**config.mk**
```make
export PLATFORM = asap7
export DESIGN_NAME = wallace_reduce_pl
export DESIGN_NICKNAME = d
export VERILOG_FILES = /design/src/rtl/wallace_pkg.sv /design/src/rtl/wallace_reduce_pl_csa_3to2.sv /design/src/rtl/wallace_reduce_pl.sv
export SDC_FILE = /design/constraint.sdc
export NUM_CORES = 1
export LEC_CHECK = 0
export ABC_CLOCK_PERIOD_IN_PS = 260
export BUFFER_PORTS_ARGS = -buffer_cell BUFx2_ASAP7_75t_R
export CAP_MARGIN = 10
export CELL_PAD_IN_SITES_DETAIL_PLACEMENT = 1
export CELL_PAD_IN_SITES_GLOBAL_PLACEMENT = 1
export CORE_ASPECT_RATIO = 1.25
export CORE_MARGIN = 1
export CORE_UTILIZATION = 34
export CORNER = TC
export DETAILED_ROUTE_END_ITERATION = 12
export MAX_ROUTING_LAYER = M5
export PLACE_DENSITY = 0.65
export SYNTH_ARGS = -nofsm -noshare
export SYNTH_HDL_FRONTEND = slang
export SYNTH_SLANG_ARGS = --single-unit
export TNS_END_PERCENT = 1
```
**constraint.sdc**
```tcl
# times in ps, capacitances in fF
create_clock -name clk -period 260 [get_ports clk]
set_input_delay 26 -clock clk [delete_from_list [all_inputs] [get_ports clk]]
set_output_delay 26 -clock clk [all_outputs]
set_load 0.5 [all_outputs]
```
**src/rtl/wallace_pkg.sv**
```systemverilog
// Shared widths, kpg encoding and Baugh-Wooley constant for the WallacePL front half.
package wallace_pkg;
    localparam int OP_W  = 8;
    localparam int ROW_W = 16;

    typedef logic [1:0] kpg_t;
    localparam kpg_t KPG_KILL = 2'b00;

    localparam logic [ROW_W-1:0] BW_CONST = 16'h8100;

    typedef logic [OP_W-1:0][ROW_W-1:0] pp_rows_t;
endpackage

```
**src/rtl/wallace_reduce_pl_csa_3to2.sv**
```systemverilog
// Row-wide 3:2 carry-save compressor: one full adder per bit, carry row pre-shifted left by 1.
module csa_3to2 #(
    parameter int W = 16
) (
    input  logic [W-1:0] x,
    input  logic [W-1:0] y,
    input  logic [W-1:0] z,
    output logic [W-1:0] sum,
    output logic [W-1:0] carry
);
    logic [W-1:0] maj;

    assign sum   = x ^ y ^ z;
    assign maj   = (x & y) | (x & z) | (y & z);
    // The top carry is always zero for in-range products, so truncation loses nothing.
    assign carry = {maj[W-2:0], 1'b0};
endmodule

```
**src/rtl/wallace_reduce_pl.sv**
```systemverilog
// Three-stage 8x8 partial-product generator + Wallace reducer to two carry-save rows.
// Optional signed (Baugh-Wooley) operands via macro WALLACE_SIGNED_EN.
module wallace_reduce_pl #(
    parameter int OP_W  = 8,
    parameter int TAG_W = 4
) (
    input  logic              clk,
    input  logic              rst,
    input  logic              in_valid,
    output logic              in_ready,
    input  logic [OP_W-1:0]   in_a,
    input  logic [OP_W-1:0]   in_b,
    input  logic [TAG_W-1:0]  in_tag,
`ifdef WALLACE_SIGNED_EN
    input  logic              in_signed,
`endif
    output logic              out_valid,
    input  logic              out_ready,
    output logic [2*OP_W-1:0] out_row_a,
    output logic [2*OP_W-1:0] out_row_b,
    output logic [1:0]        out_k,
    output logic [TAG_W-1:0]  out_tag,
    output logic              busy
);
    import wallace_pkg::*;

    if (OP_W != 8) begin : g_bad_width
        $error("wallace_reduce_pl supports OP_W=8 only");
    end

    logic                  v0_q, v0_d, v1_q, v1_d, v2_q, v2_d;
    logic                  adv0, adv1, adv2, acc;
    pp_rows_t              pp_in, pp_q, pp_d;
    logic [TAG_W-1:0]      tag0_q, tag0_d, tag1_q, tag1_d, tag2_q, tag2_d;
    logic [3:0][ROW_W-1:0] r1_q, r1_d;
    logic [ROW_W-1:0]      ra_q, ra_d, rb_q, rb_d;
    logic                  sgn0_q, sgn0_d;
    logic                  sgn_in;

`ifdef WALLACE_SIGNED_EN
    assign sgn_in = in_signed;
`else
    assign sgn_in = 1'b0;
`endif

    assign adv2     = v2_q && out_ready;
    assign adv1     = v1_q && (!v2_q || adv2);
    assign adv0     = v0_q && (!v1_q || adv1);
    assign in_ready = !v0_q || adv0;
    assign acc      = in_valid && in_ready;

    // Partial products; signed mode flips the sign-weighted bits (Baugh-Wooley).
    always_comb begin
        pp_in = '0;
        for (int i = 0; i < OP_W; i++) begin
            pp_in[i][i +: OP_W] = in_a & {OP_W{in_b[i]}};
            if (sgn_in) begin
                if (i < OP_W - 1) pp_in[i][i+OP_W-1] = ~pp_in[i][i+OP_W-1];
                else              pp_in[i][2*OP_W-3:OP_W-1] = ~pp_in[i][2*OP_W-3:OP_W-1];
            end
        end
    end

    // S1 level 1: 8 (or 9 with the signed constant row) -> 6 rows.
    logic [ROW_W-1:0] l1 [6];
    logic [ROW_W-1:0] l2 [4];
    logic [ROW_W-1:0] l3_s, l3_c, l4_s, l4_c;

    csa_3to2 #(.W(ROW_W)) u_l1_0 (.x(pp_q[0]), .y(pp_q[1]), .z(pp_q[2]), .sum(l1[0]), .carry(l1[1]));
    csa_3to2 #(.W(ROW_W)) u_l1_1 (.x(pp_q[3]), .y(pp_q[4]), .z(pp_q[5]), .sum(l1[2]), .carry(l1[3]));
`ifdef WALLACE_SIGNED_EN
    logic [ROW_W-1:0] bw_row;
    assign bw_row = sgn0_q ? BW_CONST : '0;
    csa_3to2 #(.W(ROW_W)) u_l1_2 (.x(pp_q[6]), .y(pp_q[7]), .z(bw_row), .sum(l1[4]), .carry(l1[5]));
`else
    assign l1[4] = pp_q[6];
    assign l1[5] = pp_q[7];
`endif

    // S1 level 2: 6 -> 4 rows.
    csa_3to2 #(.W(ROW_W)) u_l2_0 (.x(l1[0]), .y(l1[1]), .z(l1[2]), .sum(l2[0]), .carry(l2[1]));
    csa_3to2 #(.W(ROW_W)) u_l2_1 (.x(l1[3]), .y(l1[4]), .z(l1[5]), .sum(l2[2]), .carry(l2[3]));

    // S2: 4 -> 3 -> 2 rows.
    csa_3to2 #(.W(ROW_W)) u_l3 (.x(r1_q[0]), .y(r1_q[1]), .z(r1_q[2]), .sum(l3_s), .carry(l3_c));
    csa_3to2 #(.W(ROW_W)) u_l4 (.x(l3_s), .y(l3_c), .z(r1_q[3]), .sum(l4_s), .carry(l4_c));

    always_comb begin
        v0_d   = acc  ? 1'b1 : (adv0 ? 1'b0 : v0_q);
        v1_d   = adv0 ? 1'b1 : (adv1 ? 1'b0 : v1_q);
        v2_d   = adv1 ? 1'b1 : (adv2 ? 1'b0 : v2_q);
        pp_d   = acc  ? pp_in  : pp_q;
        tag0_d = acc  ? in_tag : tag0_q;
        sgn0_d = acc  ? sgn_in : sgn0_q;
        r1_d   = adv0 ? {l2[3], l2[2], l2[1], l2[0]} : r1_q;
        tag1_d = adv0 ? tag0_q : tag1_q;
        ra_d   = adv1 ? l4_s   : ra_q;
        rb_d   = adv1 ? l4_c   : rb_q;
        tag2_d = adv1 ? tag1_q : tag2_q;
    end

    always_ff @(posedge clk) begin
        if (rst) begin
            v0_q <= 1'b0; v1_q <= 1'b0; v2_q <= 1'b0;
            pp_q <= '0;   tag0_q <= '0; sgn0_q <= 1'b0;
            r1_q <= '0;   tag1_q <= '0;
            ra_q <= '0;   rb_q <= '0;   tag2_q <= '0;
        end else begin
            v0_q <= v0_d; v1_q <= v1_d; v2_q <= v2_d;
            pp_q <= pp_d; tag0_q <= tag0_d; sgn0_q <= sgn0_d;
            r1_q <= r1_d; tag1_q <= tag1_d;
            ra_q <= ra_d; rb_q <= rb_d; tag2_q <= tag2_d;
        end
    end

    assign out_valid = v2_q;
    assign out_row_a = ra_q;
    assign out_row_b = rb_q;
    assign out_tag   = tag2_q;
    assign out_k     = KPG_KILL;
    assign busy      = v0_q | v1_q | v2_q;
endmodule

```
**asap7_excerpts/config.mk**
```make
# From asap7/config.mk (excerpt)
# A value set with ?= is a default, which the design's own settings replace.
export DONT_USE_CELLS          = *x1p*_ASAP7* *xp*_ASAP7*
export DONT_USE_CELLS          += SDF* ICG*
export MIN_ROUTING_LAYER       ?= M2
export MIN_CLK_ROUTING_LAYER   ?= M4
export MAX_ROUTING_LAYER       ?= M7
```
**asap7_excerpts/tech.lef**
```lef
# From asap7/lef/asap7_tech_1x_201209.lef (excerpt)
LAYER M1
  TYPE ROUTING ;
  DIRECTION VERTICAL ;
  PITCH 0.036 ;
  WIDTH 0.018 ;
END M1
LAYER M2
  TYPE ROUTING ;
  DIRECTION HORIZONTAL ;
  WIDTH 0.018 ;
  PITCH 0.045 0.036 ;
END M2
LAYER M3
  TYPE ROUTING ;
  DIRECTION VERTICAL ;
  PITCH 0.036 ;
  WIDTH 0.018 ;
END M3
LAYER M4
  TYPE ROUTING ;
  DIRECTION HORIZONTAL ;
  PITCH 0.048 ;
  WIDTH 0.024 ;
END M4
LAYER M5
  TYPE ROUTING ;
  DIRECTION VERTICAL ;
  PITCH 0.048 ;
  WIDTH 0.024 ;
END M5
LAYER M6
  TYPE ROUTING ;
  DIRECTION HORIZONTAL ;
  PITCH 0.064 ;
  WIDTH 0.032 ;
END M6
LAYER M7
  TYPE ROUTING ;
  DIRECTION VERTICAL ;
  PITCH 0.064 ;
  WIDTH 0.032 ;
  TYPE ROUTING ;
  DIRECTION VERTICAL ;
END M7
# From asap7/lef/asap7sc7p5t_28_R_1x_220121a.lef (excerpt)
SITE asap7sc7p5t
  CLASS CORE ;
  SIZE 0.054 BY 0.270 ;
END asap7sc7p5t
```
**asap7_excerpts/setRC.tcl**
```tcl
# From asap7/setRC.tcl (excerpt)
# Resistance in kohm and capacitance in fF, per um of wire. Final timing uses extracted values instead.
set_layer_rc -layer M2 -resistance 4.62311E-02 -capacitance 1.84542E-01
set_layer_rc -layer M3 -resistance 3.63251E-02 -capacitance 1.53955E-01
set_layer_rc -layer M4 -resistance 2.03083E-02 -capacitance 1.89434E-01
set_layer_rc -layer M5 -resistance 1.93005E-02 -capacitance 1.71593E-01
set_layer_rc -layer M6 -resistance 1.18619E-02 -capacitance 1.76146E-01
set_layer_rc -layer M7 -resistance 1.25311E-02 -capacitance 1.47030E-01
set_wire_rc -signal -resistance 3.23151E-02 -capacitance 1.73323E-01
set_wire_rc -clock -resistance 5.13971E-02 -capacitance 1.44549E-01
```
**asap7_excerpts/cells.lib**
```liberty
/* Parts of the Liberty data used for synthesis and timing (excerpt, values as in the source).
   Cells: for some kinds of gate, the type with the most instances after synthesis of the first run.
   It also covers part of the worst setup path after synthesis of the first run. Some of that path's
   arcs have their delay table, in full. Where several tables fit an arc's edges, the slowest sets
   its delay; tables that set no delay on this path are left out. Further tables are examples, with
   their first few index points only. All files have the units and conditions of the first.
   Everything else is left out. */
/* asap7/lib/NLDM/asap7sc7p5t_INVBUF_RVT_TT_nldm_220122.lib.gz */
library (asap7sc7p5t_INVBUF_RVT_TT_nldm_211120) {
  delay_model : table_lookup;
  capacitive_load_unit (1,ff);
  leakage_power_unit : "1pW";
  time_unit : "1ps";
  voltage_unit : "1V";
  nom_temperature : 25;
  nom_voltage : 0.7;
  operating_conditions (PVT_0P7V_25C) {
    process : 1;
    temperature : 25;
    voltage : 0.7;
  }
  lu_table_template (delay_template_7x7_x1) {
    variable_1 : input_net_transition;
    variable_2 : total_output_net_capacitance;
  }
  cell (INVx1_ASAP7_75t_R) {
    area : 0.04374;
    leakage_power () {
      value : 51.1588;
    }
    pin (Y) {
      direction : output;
      function : "!A";
      timing () {
        related_pin : "A";
        timing_sense : negative_unate;
        timing_type : combinational;
        cell_fall (delay_template_7x7_x1) {
          index_1 ("5, 10, 20, 40, 80, 160, 320");
          index_2 ("0.72, 1.44, 2.88, 5.76, 11.52, 23.04, 46.08");
          values ( \
            "6.00518, 8.39622, 13.0781, 22.4237, 41.1426, 78.379, 153.031", \
            "7.71302, 10.1596, 14.8368, 24.1492, 42.761, 80.0613, 154.617", \
            "10.1061, 13.3743, 18.4017, 27.697, 46.399, 83.5346, 158.105", \
            "13.269, 17.8226, 24.5832, 35.049, 53.655, 90.7296, 165.181", \
            "17.3575, 23.7179, 33.1966, 47.1425, 68.0362, 105.158, 179.514", \
            "22.5185, 31.2389, 44.3655, 63.7283, 92.1292, 134.491, 208.906", \
            "28.6074, 40.4989, 58.5851, 85.3283, 124.678, 182.428, 267.697" \
          );
        }
      }
    }
    pin (A) {
      direction : input;
      capacitance : 0.619928;
      rise_capacitance : 0.619928;
      fall_capacitance : 0.619647;
    }
  }
}
/* asap7/lib/NLDM/asap7sc7p5t_OA_RVT_TT_nldm_211120.lib.gz */
library (asap7sc7p5t_OA_RVT_TT_nldm_211120) {
  lu_table_template (delay_template_7x7_x1) {
    variable_1 : input_net_transition;
    variable_2 : total_output_net_capacitance;
  }
  cell (OA211x2_ASAP7_75t_R) {
    area : 0.11664;
    pin (Y) {
      direction : output;
      function : "(A1 * B * C) + (A2 * B * C)";
      timing () {
        related_pin : "B";
        timing_sense : positive_unate;
        timing_type : combinational;
        when : "(A1 * A2 * C)";
        cell_fall (delay_template_7x7_x1) {
          index_1 ("5, 10, 20, 40, 80, 160, 320");
          index_2 ("1.44, 2.88, 5.76, 11.52, 23.04, 46.08, 92.16");
          values ( \
            "35.09, 39.0991, 45.5272, 56.2338, 75.6081, 113.393, 188.486", \
            "36.8354, 40.8781, 47.2683, 57.9714, 77.4708, 115.231, 190.341", \
            "40.1358, 44.159, 50.5925, 61.3056, 80.8182, 118.601, 193.693", \
            "47.7278, 51.6978, 58.1822, 68.9126, 88.4301, 126.244, 201.343", \
            "61.6576, 65.7377, 72.195, 82.9658, 102.491, 140.269, 215.308", \
            "82.877, 87.5061, 94.5731, 105.796, 125.486, 163.275, 238.28", \
            "113.474, 118.779, 126.622, 138.773, 158.961, 196.839, 271.905" \
          );
        }
      }
    }
    pin (A1) {
      direction : input;
      capacitance : 0.488092;
      rise_capacitance : 0.483123;
      fall_capacitance : 0.488092;
    }
    pin (A2) {
      direction : input;
      capacitance : 0.516908;
      rise_capacitance : 0.516651;
      fall_capacitance : 0.516908;
    }
    pin (B) {
      direction : input;
      capacitance : 0.393812;
      rise_capacitance : 0.393812;
      fall_capacitance : 0.387549;
    }
    pin (C) {
      direction : input;
      capacitance : 0.404454;
      rise_capacitance : 0.404454;
      fall_capacitance : 0.395856;
    }
  }
}
/* asap7/lib/NLDM/asap7sc7p5t_SEQ_RVT_TT_nldm_220123.lib */
library (asap7sc7p5t_SEQ_RVT_TT_nldm_220123) {
  power_lut_template (passive_power_template_7x1) {
    variable_1 : input_transition_time;
  }
  cell (DFFHQNx1_ASAP7_75t_R) {
    area : 0.2916;
    leakage_power () {
      value : 229.737;
    }
    pin (QN) {
      direction : output;
      function : "IQN";
    }
    pin (CLK) {
      direction : input;
      capacitance : 0.474736;
      rise_capacitance : 0.474467;
      fall_capacitance : 0.474736;
      internal_power () {
        when : "(!D * !QN)";
        fall_power (passive_power_template_7x1) {
          index_1 ("5, 10");
          values ( \
            "0.573837, 0.570405" \
          );
        }
      }
    }
    pin (D) {
      direction : input;
      capacitance : 0.558822;
      rise_capacitance : 0.558822;
      fall_capacitance : 0.555706;
    }
    ff (IQN,IQNN) {
      clocked_on : "CLK";
      next_state : "!D";
    }
  }
}
/* asap7/lib/NLDM/asap7sc7p5t_SIMPLE_RVT_TT_nldm_211120.lib.gz */
library (asap7sc7p5t_SIMPLE_RVT_TT_nldm_211120) {
  lu_table_template (delay_template_7x7_x1) {
    variable_1 : input_net_transition;
    variable_2 : total_output_net_capacitance;
  }
  power_lut_template (power_template_7x7_x1) {
    variable_1 : input_transition_time;
    variable_2 : total_output_net_capacitance;
  }
  cell (AND5x1_ASAP7_75t_R) {
    area : 0.11664;
    leakage_power () {
      value : 82.2591;
    }
    pin (Y) {
      direction : output;
      function : "(A * B * C * D * E)";
      internal_power () {
        related_pin : "E";
        rise_power (power_template_7x7_x1) {
          index_1 ("5, 10, 20");
          index_2 ("5.76, 11.52, 23.04");
          values ( \
            "0.115639, 0.118431, 0.119912", \
            "0.113904, 0.116716, 0.11833", \
            "0.11119, 0.114157, 0.115845" \
          );
        }
      }
    }
    pin (A) {
      direction : input;
      capacitance : 0.515454;
      rise_capacitance : 0.513543;
      fall_capacitance : 0.515454;
    }
    pin (B) {
      direction : input;
      capacitance : 0.467662;
      rise_capacitance : 0.467662;
      fall_capacitance : 0.45698;
    }
    pin (C) {
      direction : input;
      capacitance : 0.466734;
      rise_capacitance : 0.466734;
      fall_capacitance : 0.454886;
    }
    pin (D) {
      direction : input;
      capacitance : 0.468173;
      rise_capacitance : 0.468173;
      fall_capacitance : 0.455267;
    }
    pin (E) {
      direction : input;
      capacitance : 0.505024;
      rise_capacitance : 0.505024;
      fall_capacitance : 0.491115;
    }
  }
  cell (FAx1_ASAP7_75t_R) {
    area : 0.20412;
    pin (CON) {
      direction : output;
      function : "(!A * !B) + (!A * !CI) + (!B * !CI)";
      timing () {
        related_pin : "B";
        timing_sense : negative_unate;
        timing_type : combinational;
        when : "(A * !CI)";
        cell_fall (delay_template_7x7_x1) {
          index_1 ("5, 10, 20, 40, 80, 160, 320");
          index_2 ("0.72, 1.44, 2.88, 5.76, 11.52, 23.04, 46.08");
          values ( \
            "15.7231, 19.987, 28.323, 44.902, 77.5839, 142.936, 273.584", \
            "17.213, 21.5257, 29.8683, 46.3445, 79.1038, 144.464, 275.067", \
            "20.4718, 24.7767, 33.1976, 49.7263, 82.5857, 147.902, 278.431", \
            "26.1427, 31.0518, 39.6323, 56.3047, 89.08, 154.502, 285.005", \
            "34.0301, 40.6195, 51.7009, 69.926, 102.826, 168.187, 298.465", \
            "44.0938, 53.0143, 67.971, 91.7426, 129.305, 194.483, 325.21", \
            "56.9981, 68.8583, 88.4316, 121.075, 171.821, 248.868, 379.716" \
          );
        }
      }
    }
    pin (SN) {
      direction : output;
      function : "(A * B * !CI) + (A * !B * CI) + (!A * B * CI) + (!A * !B * !CI)";
    }
    pin (A) {
      direction : input;
      capacitance : 1.82696;
      rise_capacitance : 1.82329;
      fall_capacitance : 1.82696;
    }
    pin (B) {
      direction : input;
      capacitance : 1.99671;
      rise_capacitance : 1.99586;
      fall_capacitance : 1.99671;
    }
    pin (CI) {
      direction : input;
      capacitance : 1.49446;
      rise_capacitance : 1.4923;
      fall_capacitance : 1.49446;
    }
  }
  cell (NOR2x1_ASAP7_75t_R) {
    area : 0.08748;
    leakage_power () {
      value : 82.0628;
    }
    pin (Y) {
      direction : output;
      function : "(!A * !B)";
    }
    pin (A) {
      direction : input;
      capacitance : 1.00136;
      rise_capacitance : 0.963743;
      fall_capacitance : 1.00136;
    }
    pin (B) {
      direction : input;
      capacitance : 1.01718;
      rise_capacitance : 1.01718;
      fall_capacitance : 1.01471;
    }
  }
}
```
# After elaboration in Yosys (flattened, before gate mapping)
# Cells that the tools add are included.
# op_classes
n_reduce_logical	13
bitwise_logic	52
addsub	0
multipliers	0
div	0
eq_ne	0
n_mux	6
n_lt_le_gt_ge	0
shift	0
# ops
cell	n
15-bit AND	10
15-bit bitwise OR	10
8-bit AND	8
16-bit bitwise XOR	4
10-bit by 16-bit bitwise XOR with 16-bit output	1
16-bit by 13-bit bitwise XOR with 16-bit output	1
16-bit by 14-bit bitwise XOR with 16-bit output	1
16-bit by 15-bit bitwise XOR with 16-bit output	1
14-bit by 15-bit AND with 15-bit output	1
15-bit by 14-bit AND with 15-bit output	1
15-bit by 10-bit bitwise OR with 15-bit output	1
15-bit by 13-bit bitwise OR with 15-bit output	1
11-bit by 13-bit AND with 13-bit output	1
12-bit by 13-bit AND with 13-bit output	1
12-bit by 13-bit bitwise XOR with 13-bit output	1
11-bit by 12-bit AND with 12-bit output	1
11-bit by 12-bit bitwise XOR with 12-bit output	1
8-bit by 10-bit AND with 10-bit output	1
9-bit by 10-bit AND with 10-bit output	1
9-bit by 10-bit bitwise XOR with 10-bit output	1
8-bit by 9-bit AND with 9-bit output	1
8-bit by 9-bit bitwise XOR with 9-bit output	1
1-bit 2-to-1 mux	6
2-bit nonzero test	3
other kinds (4)	12
# word_totals
output_inout_bits	41
word_cells	91
latchBits	0
ram_bits	0
romBits	0
n_memories	0
regBits	172
inputBits	24

# Logic depth before layout (Yosys ltp)
# Gate-level depths: netlist of the first run.
# depth
ltp_word	8
mapped_depth	7

# Hierarchy
# From an unflattened synthesis of the first run, not the netlist that was laid out.
# unflattened
cells_unflattened	1149
area_unflattened_um2	137.023
# by_module_without_submodules
mod	cells_per_inst	area_per_inst_um2	instances
wallace_reduce_pl	855	107.979	1
csa_3to2	49	4.841	6

# Worst setup path before layout of the first run
# No wires, ideal clock.
# synth_path
path_type	flip-flop to flip-flop
start	register pp_q[73] (netlist name)
end	register r1_q[9] (netlist name)
stages_incl_launch_ff	6
arrival_ps	250.7
path_slack_ps	2.5
setup_ps	6.8
required_time_ps	253.2
path_cell_list	DFFHQNx1 -> FAx1 -> FAx1 -> INVx1 -> OR3x1 -> OA211x2
# synth_via
elab_chain_cells	3
# synth_rtl
item	line	rtl
from (decl)	wallace_reduce_pl.sv:33	pp_rows_t pp_in, pp_q, pp_d;
from (signal assigned)	wallace_reduce_pl.sv:110	pp_q <= pp_d; tag0_q <= tag0_d; sgn0_q <= sgn0_d;
11-bit by 12-bit bitwise XOR with 12-bit output	wallace_reduce_pl_csa_3to2.sv:13	assign sum = x ^ y ^ z;
12-bit by 13-bit bitwise XOR with 13-bit output	wallace_reduce_pl_csa_3to2.sv:13	
16-bit by 13-bit bitwise XOR with 16-bit output	wallace_reduce_pl_csa_3to2.sv:13	
to (signal assigned)	wallace_reduce_pl.sv:111	r1_q <= r1_d; tag1_q <= tag1_d;
to (decl)	wallace_reduce_pl.sv:35	logic [3:0][ROW_W-1:0] r1_q, r1_d;
# No other way between the ends.
# A chain may end at the register's enable or synchronous reset.

# The excerpt's cells in the synthesized netlist of the first run
# synth_cells_by_type
lib_cell	n	total_area_um2
DFFHQNx1	144	41.990
INVx1	136	5.949
NOR2x1	70	6.124
AND5x1	64	7.465
OA211x2	53	6.182
FAx1	38	7.757
other types (24)	281	28.066
all cells	786	103.533

# Cell delays on the worst setup path before layout of the first run
# No wires, ideal clock.
# synth_launch
path_type	flip-flop to flip-flop
launch_clk_at_ps	0.0
# synth_arcs
lib_cell	arc	edges	input_slew_ps	fanout	load_fF	arc_delay_ps
DFFHQNx1	CLK->QN	rise->rise	0.0	2	2.96	58.3
FAx1	B->SN	rise->rise	37.8	1	2.00	66.1
FAx1	B->CON	rise->fall	69.2	1	0.82	32.8
FAx1	CON->SN	fall->rise	36.0	1	0.62	19.9
INVx1	A->Y	rise->fall	36.8	1	0.55	11.7
OR3x1	B->Y	fall->fall	12.6	1	0.39	27.5
OA211x2	B->Y	fall->fall	9.9	1	0.56	34.3
# synth_capture
arrival_ps	250.7
required_time_ps	253.2
path_slack_ps	2.5

==> impl_results.md, run 1 <==
- Yosys reg bits: approximately 140
- Fraction of layout cells with a size suffix above 1: 31.9%
- CTS tree: built
- Main flop type after synthesis: DFFHQNx1
- Hold WC Path Type: in2reg
- Sequential fraction of the synthesis area: 40.6%
- Ranking of synthesized cells by area: DFFHQNx1, FAx1, AND5x1
- Worst endpoint required time: between 300 and 400 ps
- DRC viols: 0
- Util after Layout: 39.2%
- Die height: approximately 22 um
- Total Wirelength: about 2.2 mm
- Critical path cell sequence: INVx2 > FAx1 > FAx1 > OR3x1 > OA211x2
- # rows: 71
- Die Wd: between 15 and 20 um
- Post-route setup TNS: -19.2 ps
- Max clock buf depth: 2
- Final instance area: 117 um2
- Root Buffer: BUFx4
- CP arrival: between 300 and 400 ps
- Post-Syn Instances: roughly 790
- Largest stage delay, worst path: 66 ps
- First-pass GRT wire length: about 3.5 mm
- Post-synth cell types: 30
- Largest net degree at the start of global routing: between 80 and 90
- Remaining Overflow, GRT: 0
- Final setup margin: -6.86 ps
- Failing checks: setup timing
- CTS sink count: about 140
- Drt first pass iters: 4
- Vias in the first global route: 6,679
- Period Utilization, post-route: 103%
- WL/cell: 2.16 um
- Area Growth Syn to Fin: 12.9%
- Placed insts: around 960
- Critical Path End Type: flip-flop
- P per Cell Area: 13,300 nW/um2
- Final cell count without fillers: just over 1,000
- Tmin final: between 200 and 300 ps
- Syn. warnings: 1
- Starting Density: 34.7%
- Largest fanout on the critical path: 2
- Most used cell along the critical path: FAx1
- Cell taking the most area after synthesis: DFFHQNx1
- Rel. slew slack: ~62%
- Final Hold Fails: 0
- Clock transition at path regs: about 16 ps
- RSZ-0062 raised after global routing: true
- Max-cap violations: 0
- Outcome: finished, violations left
- Final Net Count: ~920
- ANT nets after route: 0
- H-tree levels: 4
- Via-per-instance ratio: approximately 6.8
- Clk Latency, worst-skew pair: roughly 85 ps
- Syn avg cell area: ~0.13 um2
- Fillers: 1,802
- Num ports: 65
- Most common cell in the synthesized netlist: DFFHQNx1
- Core Region: between 200 and 300 um2
- Synthesized area: between 100 and 150 um2
- Antenna cells: 0
- Final setup viols: 7
- CP Class: reg2reg
- Initial drt markers: between 150 and 200
- Worst Tran Pin Value: roughly 120 ps
- Multi-input gate area: a little under 50 um2
- CP delay by family, top: adder cells
- Post-synth top cells: DFFHQNx1, INVx1, NOR2x1
- Slowest CP cell: FAx1
- Lkg Pwr: just over 100 nW
- Pins Over Slew Limit: 0
- Fmax: about 3.7 GHz
- Cts bufs inserted: 17
- Post-DP HPWL: ~1.5 mm
- Max VDD drop: around 4.2 mV
- Post-synth ARST share: 0%
- Gr usage total: a little under a tenth
- Register area: between 40 and 50 um2
- Die area: approximately 380 um2
- GPL Wtd Cong: 0.579
- Yosys top cell area share: roughly two fifths
- CP Buf/Inv Count: 1
- PortBufs: 56
- Total power: roughly 1.6 mW
- Dpl cell area: ~110 um2
- Worst Setup Start Kind: flip-flop
- Clock skew: about 5.8 ps
- Vias: a little under 7,000
-- kinds of logic after synthesis --
| family | share of synthesized area, % |
|---|---|
| other | 0.0422 |
| buffers and inverters | 12.2 |
| and+or+nand+nor | 19.4 |
| DFF | 40.6 |
| AOI/OAI and AO/OA | 17.9 |
| adders and majority gates | 7.49 |
| xor gates and xnor gates | 2.32 |
-- power breakdown --
group	switching (mW)	leakage, nW	internal [mW]
clock network	0.246	7.03	0.365
registers	0.0203	32.1	0.699
logic	0.116	64.4	0.105
total	0.382	104	1.17
-- cell usage in the layout (no fill, tap or decap), types with 5 or more instances in the layout --
| cell | instances |
|---|---|
| TIELOx1 | 8 |
| DFFHQNx1 | 144 |
| BUFx2 | 83 |
| BUFx10 | 22 |
| BUFx3 | 32 |
| AND5x1 | 64 |
| OA211x2 | 53 |
| OR3x1 | 51 |
| XNOR2x2 | 7 |
| AOI21x1 | 8 |
| AOI211x1 | 13 |
| INVx1 | 131 |
| NOR2x1 | 70 |
| AO21x1 | 54 |
| FAx1 | 38 |
| BUFx6f | 11 |
| OR4x1 | 5 |
| AO21x2 | 20 |
| OA21x2 | 22 |
| XOR2x2 | 8 |
-- area by class of cell --
class,instances,area share (%)
inverters,136,5.16
repair buffers,124,9.04
tie cells,8,0.299
well taps,142,3.54
flip-flops and latches,144,35.9
clock inverters,3,0.187
multi-input cells,429,41.8
clock buffers,27,4.03
-- tightest hold or removal path, cell delays in order --
cell     delay [ps]
BUFx2            15
BUFx2            17
BUFx2            17
OA211x2          30
-- routing by layer --
| layer | track usage (%) | wire length [um] | up-vias |
|---|---|---|---|
| M1 | - | - | 2721 |
| M2 | 17.6 | 977 | 3879 |
| M3 | 14.2 | 1050 | 260 |
| M4 | 1.79 | 121 | 39 |
| M5 | 1.80 | 38 | 0 |
| M6 | - | 0 | 0 |
| M7 | - | 0 | - |
-- state kept, by name, indices dropped and copies added, names as in the netlist --
signal / cells
out_tag: 4
pp_q: 48
v0_q: 1
out_row_b: 11
out_row_a: 15
tag0_q: 4
tag1_q: 4
l1: 16
v1_q: 1
r1_q: 39
out_valid: 1
-- what timing repair did --
item | CTS | global route
endpoints found under the setup margin | 13 | 16
resized for setup | 9 | 3
setup buffers | 1 | 1
pin swaps | 14 | 8
endpoints found under the hold margin | 72 | 0
hold buffers | 26 | 0
-- final timing paths --
| kind | start | to | slack (ps) | cells past startpoint |
|---|---|---|---|---|
| max | pp_q[6] | r1_q[6] | -7 | 5 |
| min | in_tag[2] | tag0_q[2] | 7 | 4 |
| max reg2reg | pp_q[6] | r1_q[6] | -7 | 5 |
| min reg2reg | pp_q[0] | r1_q[0] | 56 | 1 |
-- metrics by stage --
stage               worst slack, ps  hold WS, ps
CTS                           -10.2         4.14
finish                        -6.86         6.87
global placement              -3.40         59.6
floorplan                      2.50         45.4
detailed placement            -7.09         60.1
global route                  -17.9         1.82
Note: power is estimated with default switching activity, not from simulation.
==> run 2, diff against run 1 <==
CTS_BUF_LIST = BUFx4_ASAP7_75t_R   (was unset)
==> impl_results.md, run 2 (synthesis results as in run 1) <==
- Outcome: finished, violations left
- Failing checks: setup timing
- RR Startpoint: pp_q[6]
- Antenna cells: 0
- H-tree levels: 4
- Post-route setup TNS: -17.9 ps
- Clk Latency, worst-skew pair: between 70 and 80 ps
- Drt first pass iters: 4
- Crit path to: r1_q[6]
- First-pass GRT wire length: 3.50 mm
- R2R Setup Slk: -8 ps
- R2R depth: 5
- Worst Min Path Start: in_a[0]
- M4 Wirelength: roughly 140 um
- CTS tree: built
- # rows: between 70 and 80
- RSZ-0062 raised after global routing: true
- CP Buf/Inv Count: 1
- Final cell count without fillers: 1,009
- Slowest CP cell: FAx1
- Worst Tran Pin Value: around 130 ps
- Clock transition at path regs: 24 ps
- Worst endpoint required time: between 300 and 400 ps
- Final Net Count: slightly above 900
- Fillers: 1,803
- GPL Wtd Cong: between 0.5 and 0.6
- Commonest non-fill, non-tap cell in the layout: DFFHQNx1
- DRC viols: 0
- Final setup margin: -8.49 ps
- Via-per-instance ratio: 6.84
- Crit path depth: 5
- Rel. slew slack: approximately three fifths
- Fraction of layout cells with a size suffix above 1: between 30% and 40%
- Largest net degree at the start of global routing: 82
- Die height: 21.5 um
- CP delay by family, top: adder cells
- CTS sink count: 144
- Total Wirelength: ~2.2 mm
- Max VDD drop: around 3.4 mV
- Remaining Overflow, GRT: 0
- Core Region: 298 um2
- Die Wd: ~18 um
- Die area: between 300 and 400 um2
- Hold WC Path Type: in2reg
- Max reg flops: 48
- Gr usage total: roughly a tenth
- Placed insts: roughly 960
- Critical Path End Type: flip-flop
- M3 Wirelength: 1.05 mm
- Most used cell along the critical path: FAx1
- Area Growth Syn to Fin: 10.4%
- Cts bufs inserted: 17
- Post-DP HPWL: between 1 and 1.5 mm
- Lkg Pwr: between 90 and 100 nW
- Most flops, register: pp_q
- Util after Layout: roughly two fifths
- Starting Density: a little over a third
- RR Endpoint: r1_q[6]
- Highest-count cells in the layout ignoring fill and taps: DFFHQNx1, INVx1, BUFx2, NOR2x1, AND5x1
- P per Cell Area: about 11,000 nW/um2
- Worst Setup Start Kind: flip-flop
- Largest fanout on the critical path: 2
- Initial drt markers: around 140
- CP Class: reg2reg
- Final setup viols: 5
- Vias: 6,904
- Pins Over Slew Limit: 0
- PortBufs: 56
- Clock skew: 5.57 ps
- Vias in the first global route: between 6,000 and 7,000
- Fmax: around 3.7 GHz
- Final instance area: roughly 110 um2
- Final hold slack: between 6 and 7 ps
- Max-cap violations: 0
- Tmin final: 268 ps
- Critical path cell sequence: INVx1 > FAx1 > FAx1 > OR3x1 > OA211x2
- WL/cell: 2.17 um
- Crit. Startpoint: pp_q[6]
- Root Buffer: BUFx4
- Total power: 1.31 mW
- Final Hold Fails: 0
- Max clock buf depth: 2
- ANT nets after route: 0
- Wl on M2: 965 um
- DP Worst Slack: -7.09 ps
- Largest stage delay, worst path: around 66 ps
- Dpl cell area: 110 um2
- CP arrival: 337 ps
- Num ports: 65
- Period Utilization, post-route: 103%
## run 2: worst min-delay path by stage
stage | endpoint | slack (ps) | depth (start not counted)
global route | pp_q[71] | 2 | 3
CTS | pp_q[69] | 0.1 | 4
floorplan | tag0_q[0] | 45 | 1
global placement | r1_q[0] | 60 | 1
detailed placement | r1_q[0] | 60 | 1
finish | pp_q[85] | 6 | 3
## run 2: routing by layer
metal | vias up | part of all wire (%) | global-route usage (%)
M1 | 2713 | - | -
M5 | 0 | 1.6 | 1.75
M6 | 0 | 0 | -
M7 | - | 0 | -
M4 | 33 | 6.2 | 1.75
M2 | 3872 | 44 | 17.5
M3 | 286 | 48 | 14.2
## run 2: final cells by class
type / count / area [um2] / share of cell area, %
Clock inverter: 9 / 0.569 / 0.498
Timing Repair Buffer: 120 / 10.2 / 8.93
Sequential cell: 144 / 42.0 / 36.7
Tie cell: 8 / 0.350 / 0.306
Multi-Input combinational cell: 429 / 48.9 / 42.7
Tap cell: 142 / 4.14 / 3.62
Inverter: 136 / 6.04 / 5.28
Clock buffer: 21 / 2.14 / 1.88
## run 2: repair_timing
action,in CTS,in global routing
hold endpoints to repair,40,5
gates cloned,0,0
pin swaps,13,8
resized for setup,9,1
setup buffers,1,1
endpoints found under the setup margin,13,15
hold buffers,19,3
## run 2: worst reg2reg max path: stages (launching register included)
cell and delay, ps:
DFFHQNx1 59, INVx1 19, FAx1 66, FAx1 50, OR3x1 32, OA211x2 35
## run 2: power by group
group | switching (mW) | leakage (nW) | internal (mW)
Sequential | 0.0203 | 32.1 | 0.692
Combinational | 0.116 | 63.9 | 0.104
Clock | 0.226 | 3.04 | 0.154
==> run 3, diff against run 2 <==
CORE_MARGIN = 3   (was 1)
==> impl_results.md, run 3 (synthesis results as in run 1) <==
- Outcome: finished, violations left
- Failing checks: setup timing
- Initial drt markers: around 130
- Worst Setup Start Kind: flip-flop
- Drt first pass iters: 4
- Remaining Overflow, GRT: 0
- Max VDD drop: between 3 and 4 mV
- Clock transition at path regs: 27 ps
- Period Utilization, post-route: 103%
- Most used cell along the critical path: FAx1
- Rel. slew slack: approximately 48%
- Slowest CP cell: FAx1
- First-pass GRT wire length: 3.60 mm
- Pins Over Slew Limit: 0
- CP arrival: between 300 and 400 ps
- Dpl cell area: ~110 um2
- Post-DP HPWL: ~1.6 mm
- Max clock buf depth: 2
- Clk Latency, worst-skew pair: 78 ps
- Root Buffer: BUFx4
- Worst Tran Pin Value: between 150 and 200 ps
- CP Buf/Inv Count: 1
- Core Region: about 300 um2
- DRC viols: 0
- Max reg flops: 48
- H-tree levels: 4
- Area Growth Syn to Fin: 11.2%
- Die height: ~26 um
- Fraction of layout cells with a size suffix above 1: 32.9%
- Final setup margin: -7.59 ps
- CP delay by family, top: adder cells
- Post-route setup TNS: -16.2 ps
- Tmin final: 268 ps
- Largest fanout on the critical path: 2
- CTS tree: built
- Gr usage total: between 6 and 7%
- Num ports: between 60 and 70
- Clock skew: just under 6 ps
- Final setup viols: 6
- Final Net Count: between 900 and 1,000
- Starting Density: 34.7%
- Via-per-instance ratio: ~6.9
- Hold WC Path Type: in2reg
- Critical path cell sequence: INVx1 > FAx1 > FAx1 > OR3x1 > OA211x2
- CP Class: reg2reg
- # rows: 71
- CTS sink count: 144
- Highest-count cells in the layout ignoring fill and taps: DFFHQNx1, INVx1, BUFx2, NOR2x1, AND5x1
- Cts bufs inserted: 17
- Antenna cells: 0
- Critical Path End Type: flip-flop
- Final instance area: 115 um2
- Commonest non-fill, non-tap cell in the layout: DFFHQNx1
- RSZ-0062 raised after global routing: true
- WL/cell: approximately 2.3 um
- P per Cell Area: 11,400 nW/um2
- Final Hold Fails: 0
- ANT nets after route: 0
- Total Wirelength: roughly 2.3 mm
- Largest net degree at the start of global routing: 87
- Fmax: 3.74 GHz
- Most flops, register: pp_q
- Largest stage delay, worst path: 65 ps
- Vias in the first global route: roughly 6,300
- Max-cap violations: 0
- Die area: approximately 550 um2
- Vias: approximately 7,000
- Fillers: about 1,800
- PortBufs: 56
- Worst endpoint required time: about 330 ps
- GPL Wtd Cong: 0.566
- Die Wd: approximately 22 um
- Lkg Pwr: 101 nW
## run 3: cell count changes in the layout (fill, tap and decap cells not counted), moves of 2 or more
cell,delta
INVx2,+8
INVx1,-5
BUFx6f,-3
BUFx3,+3
BUFx2,+5
INVx4,+3
BUFx4,-3
BUFx12f,+2
## run 3: worst min-delay path, delay by kind of cell
family | cells | cell delay (ps)
AO/OA/AOI/OAI | 1 | 17
buffers and inverters | 2 | 32
AND/OR/NAND/NOR | 1 | 30
## run 3: routing by layer
layer | wire length, um | up-vias | global-route usage [%]
M7 | 0 | - | -
M6 | 0 | 0 | -
M5 | 40 | 0 | 1.22
M4 | 184 | 35 | 1.85
M3 | 1080 | 244 | 9.51
M2 | 1030 | 3976 | 12.3
M1 | - | 2731 | -
## run 3: metrics by stage
stage	hold WS, ps	std cells	total power, mW	utilization (%)	setup WS, ps
after floorplan	45.4	793	0.915	-	2.50
after global placement	59.8	953	0.952	36.6	-4.23
after detailed placement	60.5	953	0.953	36.6	-8.36
after CTS	0.995	1013	1.31	38.4	-12.3
after global routing	5.37	1018	1.35	38.6	-18.2
final	11.0	1018	1.31	38.6	-7.59
## run 3: worst paths after layout
kind,start,endpoint,slack (ps),cells past startpoint
worst max-delay path,pp_q[38],r1_q[6],-8,5
worst min-delay path,rst,l1[7],11,4
worst max register to register,pp_q[38],r1_q[6],-8,5
worst min register to register,pp_q[0],r1_q[0],57,1
## run 3: timing repair
action,CTS,global route
pin swaps,16,10
hold buffers,25,3
setup buffers,3,2
cloned,1,0
endpoints found under the hold margin,55,5
gates resized for setup,13,10
endpoints found under the setup margin,9,30
## run 3: area by class of cell
type                       count  area, um2  area share, %
timing repair buffer         128       11.0           9.55
tie                            8      0.350          0.304
clock buffer                  17       1.74           1.51
multi-input combinational    429       48.9           42.4
tap                          142       4.14           3.60
sequential                   144       42.0           36.5
clock inverter                14      0.933          0.811
inverter                     136       6.11           5.31
## run 3: power breakdown
group	internal [mW]	total (mW)	leakage [nW]	switching [mW]
registers	0.692	0.713	32.1	0.0207
logic	0.105	0.220	65.9	0.116
clock network	0.134	0.374	2.95	0.241
total	0.930	1.31	101	0.377
